### src/rtl/countdown_timer.sv
// countdown_timer: MM:SS BCD countdown with load/start/pause/clear and expiry flags
module countdown_timer #(
  parameter logic [3:0] MT_MAX = 4'd9,
  parameter logic [3:0] ST_MAX = 4'd5
) (
  input  logic        clk,
  input  logic        rst,
  input  logic        tick,
  input  logic        clear,
  input  logic        load,
  input  logic [15:0] load_bcd,
  input  logic        start,
  input  logic        pause,
  output logic [15:0] digits,
  output logic        running,
  output logic        done,
  output logic        expired
);
  typedef enum logic [1:0] {IDLE, RUN, PAUSE, DONE} state_t;
  state_t state_q, state_d;
  logic [15:0] digits_q, digits_d, dec, sat;
  logic [3:0] mt, mo, st, so;
  logic b0, b1, b2, done_d, done_q, running_q, expired_q;
  assign {mt, mo, st, so} = digits_q;
  assign b0 = so == 4'd0;
  assign b1 = b0 && st == 4'd0;
  assign b2 = b1 && mo == 4'd0;
  assign dec = {b2 ? mt - 4'd1 : mt,
                b1 ? (mo == 4'd0 ? 4'd9 : mo - 4'd1) : mo,
                b0 ? (st == 4'd0 ? ST_MAX : st - 4'd1) : st,
                b0 ? 4'd9 : so - 4'd1};
  assign sat = {load_bcd[15:12] > MT_MAX ? MT_MAX : load_bcd[15:12],
                load_bcd[11:8] > 4'd9 ? 4'd9 : load_bcd[11:8],
                load_bcd[7:4] > ST_MAX ? ST_MAX : load_bcd[7:4],
                load_bcd[3:0] > 4'd9 ? 4'd9 : load_bcd[3:0]};
  always_comb begin
    state_d = state_q;
    digits_d = digits_q;
    done_d = 1'b0;
    if (clear) begin
      state_d = IDLE;
      digits_d = 16'h0000;
    end else if (load && state_q != RUN) begin
      state_d = IDLE;
      digits_d = sat;
    end else if (start && state_q == IDLE && digits_q != 16'h0000) begin
      state_d = RUN;
    end else if (pause && (state_q == RUN || state_q == PAUSE)) begin
      state_d = state_q == RUN ? PAUSE : RUN;
    end else if (tick && state_q == RUN) begin
      digits_d = dec;
      state_d = dec == 16'h0000 ? DONE : RUN;
      done_d = dec == 16'h0000;
    end
  end
  always_ff @(posedge clk or posedge rst) begin
    if (rst) begin
      state_q <= IDLE;
      digits_q <= 16'h0000;
      done_q <= 1'b0;
      running_q <= 1'b0;
      expired_q <= 1'b0;
    end else begin
      state_q <= state_d;
      digits_q <= digits_d;
      done_q <= done_d;
      running_q <= state_d == RUN;
      expired_q <= state_d == DONE;
    end
  end
  assign digits = digits_q;
  assign running = running_q;
  assign done = done_q;
  assign expired = expired_q;
endmodule

### config.mk
export PLATFORM = ihp-sg13g2
export DESIGN_NAME = countdown_timer
export DESIGN_NICKNAME = d
export VERILOG_FILES = /design/src/rtl/countdown_timer.sv
export SDC_FILE = /design/constraint.sdc
export NUM_CORES = 1
export LEC_CHECK = 0
export ABC_AREA = 1
export BUFFER_PORTS_ARGS = -buffer_cell sg13g2_buf_2
export CORE_AREA = 30 30 101 104
export DETAILED_ROUTE_END_ITERATION = 8
export DIE_AREA = 0 0 131 134
export PLACE_DENSITY = 0.76
export SLEW_MARGIN = 20
export SYNTH_ARGS = -nofsm -noshare
export SYNTH_HDL_FRONTEND = slang
export SYNTH_SLANG_ARGS = --single-unit
### constraint.sdc
create_clock -name clk -period 1.5 [get_ports clk]
set_input_delay 0.15 -clock clk [delete_from_list [all_inputs] [get_ports clk]]
set_output_delay 0.15 -clock clk [all_outputs]
set_load 0.02 [all_outputs]
==> summary.md <==
| Metric | Value |
|---|---|
| Final TNS setup | `0 ns` |
| Commonest non-fill, non-tap cell in the layout | `buf_2` |
| DIE WIDTH | `around 130 um` |
| Slew @ Worst Pin | `roughly 0.24 ns` |
| Core Footprint | `0.00507 mm^2` |
| Hold path cells | `2` |
| Worst r2r src | `digits[2]$_DFFE_PP0P_` |
| WL Metal3 | `around 2.5 mm` |
| Hold Path Origin | `clear` |
| Worst EP arrival | `1.45 ns` |
| Sequential element share of the synthesized area | `41.2%` |
| DRT antenna net count | `0` |
| DRT iter0 DRCs | `81` |
| Tmin final | `about 1.4 ns` |
| Max Cap Viol | `0` |
| Relative slew slack | `approximately 90%` |
| Avg WL per Cell | `approximately 23 um` |
| Final hold violation count | `0` |
| Initial antenna violation count | `0` |
| Top-area cell type share of the netlist area | `around two fifths` |
| Synth Cell Area | `~0.0025 mm^2` |
| Final setup fails | `0` |
| Clock Pin Slew Worst Setup and Hold Paths | `approximately 0.050 ns` |
| WL Metal2 | `3.28 mm` |
| Number of well taps | `0` |
| PwrDens | `approximately 480 mW/mm^2` |
| Fraction of layout cells with a size suffix above 1 | `~25%` |
| Ranking of synthesized cells by area | `dfrbpq_1 41%, nand2_1 11%, inv_1 7.4%` |
| Status | `complete, no violations` |
| Vias | `1426` |
| Vias in the first global route | `approximately 1.4k` |
| Critical Path Source | `digits[2]$_DFFE_PP0P_` |
| Startpoint types | `flip-flop` |
| Post-Route WL | `5.92 mm` |
| Nets@finish | `between 200 and 300` |
| Clk_skew | `0.00694 ns` |
| Max-fanout violation count | `0` |
| # diodes | `0` |
| Worst R2R End | `state_q[1]$_DFF_PP0_` |
| Area occupied by registers | `approximately 0.0010 mm^2` |
| RSZ-0062 raised after global routing | `false` |
| Final HPWL DP | `about 4.9 mm` |
| CP Capture Type | `flip-flop` |
| Final Max Tran Viols | `0` |
| Netlist cell types | `23` |
| CTS Buffer Depth | `2` |
| Net Count, Synth | `218` |
| WHS Endpoint | `done$_DFF_PP0_` |
| Via/cell ratio | `between 5 and 6` |
| Max Fclk | `727 MHz` |
| P_leak | `~0.13 uW` |
| Post-synthesis register bit count | `21` |
| Syn avg cell area | `~13 um^2` |
| Ys Warns | `1` |
| Starting density of the core | `around 49%` |
| Tot Pwr | `1450 uW` |
| Synthesis-to-finish area growth | `22.3%` |
| Drt pass-1 iters | `4` |
| Commonest cells after routing, fill and taps aside | `42 x buf_2, 39 x nand2_1, 37 x inv_1` |
| CTS tree | `built` |
| TritonCTS Sinks | `21` |
| Final critical-path share of the clock period | `roughly 90%` |
| Rows | `19` |
| R2r worst-path depth | `11` |
| First-pass GRT wire length | `~8.7 mm` |
| Peak supply drop | `between 3 and 4 mV` |
| CP max FO | `5` |
| Cell taking the most area after synthesis | `dfrbpq_1` |
| Post-CTS Hold Fix Bufs | `0` |
| CTS buffer count | `5` |
| Root Buffer | `buf_4` |
| Htree depth | `2` |
| Worst Path Required | `about 1.6 ns` |
| Total gr overflow | `0` |
| Min-delay worst type | `primary input to flip-flop` |
| Multi-input logic area | `about 0.0013 mm^2` |
| Gpl congestion | `~0.5` |
| Die Y | `134 um` |
| R2R setup slack | `about 0.12 ns` |
| I/O Buffers | `41` |
| Synth Instances | `~200` |
| Clk Latency, worst-skew pair | `approximately 0.20 ns` |
| Drc violations | `0` |
| Fill cells | `between 300 and 400` |
| IO Pins | `42` |
| Die ar. | `between 0.015 and 0.02 mm^2` |
| Kind of critical path | `flip-flop to flip-flop` |
| WL Metal4 | `between 100 and 150 um` |
| Global Route Usage Sum | `under 10%` |
| Largest net degree at the start of global routing | `9` |
## flip-flops by register name, indices dropped and copies added, names as in the netlist
name     flops
digits      16
state_q      2
done         1
expired      1
running      1
## worst max-delay path by stage
stage	endpoint	slack, ns	cells past startpoint
finish	state_q[1]$_DFF_PP0_	0.12	11
global route	running$_DFF_PP0_	0.004	11
CTS	running$_DFF_PP0_	0.08	10
detailed placement	running$_DFF_PP0_	0.11	10
global placement	state_q[1]$_DFF_PP0_	0.16	10
floorplan	expired$_DFF_PP0_	0.14	10
## synthesized netlist by cell type
cell type / instances
and2_1: 1
buf_2: 1
nand2_1: 39
nor4_1: 1
inv_1: 34
nor3_2: 1
dfrbpq_1: 21
nor2b_1: 3
nor4_2: 1
a221oi_1: 1
buf_1: 1
nor2_1: 11
nand2_2: 7
a21oi_2: 1
nand3_1: 18
nand4_1: 6
xnor2_1: 1
a22oi_1: 6
nor3_1: 3
a21oi_1: 9
o21ai_1: 16
nor2_2: 7
nand3b_1: 6
## logic make-up (layout without fill, tap and decap cells)
logic type                Yosys count  in the layout  share of synthesized area [%]
buffers and inverters              36             98                           8.06
xor gates and xnor gates            1              1                          0.581
AOI/OAI and AO/OA                  33             33                           12.8
and+or+nand+nor                   104            104                           37.3
DFF                                21             21                           41.2
## what timing repair did
action / in CTS / in global routing
setup buffers: 0 / 3
gates resized for setup: 0 / 1
setup endpoints to repair: 0 / 4
## metal layers
| metal | up-vias | GRT usage, % | part of all wire, % |
|---|---|---|---|
| Metal3 | 25 | 6.81 | 43 |
| Metal1 | 780 | - | - |
| Metal5 | - | 0 | 0 |
| Metal2 | 621 | 11.9 | 55 |
| Metal4 | 0 | 0 | 1.7 |
## critical path, cell delays in order (launching register included)
cell and delay, ns:
dfrbpq_1 0.18, inv_1 0.10, nand3_1 0.18, nor3_2 0.16, nand3_1 0.12, nand2_1 0.05
nand2_1 0.06, nor2b_1 0.07, nand3_1 0.13, nand2_2 0.07, a21oi_2 0.07, nor2_1 0.05
## layout make-up
| cell class | instances | area share (%) |
|---|---|---|
| multi-input combinational | 138 | 41.5 |
| sequential | 21 | 33.7 |
| timing repair buffer | 56 | 15.8 |
| inverter | 34 | 6.06 |
| clock buffer | 5 | 2.38 |
| clock inverter | 3 | 0.534 |
## per-stage QoR
stage | cell area, um^2 | hold slack (ns) | setup slack [ns] | std cells | utilization [%]
2_1_floorplan | 2500 | 0.209 | 0.144 | 195 | -
3_3_place_gp | 2940 | 0.276 | 0.164 | 246 | 58.0
3_5_place_dp | 2940 | 0.285 | 0.106 | 246 | 58.0
4_1_cts | 3030 | 0.169 | 0.0836 | 254 | 59.8
5_1_grt | 3060 | 0.165 | 0.00418 | 257 | 60.3
6_report | 3060 | 0.175 | 0.125 | 257 | 60.3
## power breakdown
group          total (uW)  switching [uW]  internal [uW]
registers             859            31.8            827
clock network         265             136            129
logic                 330             205            124
total                1450             373           1080
(Power assumes the default switching activity.)
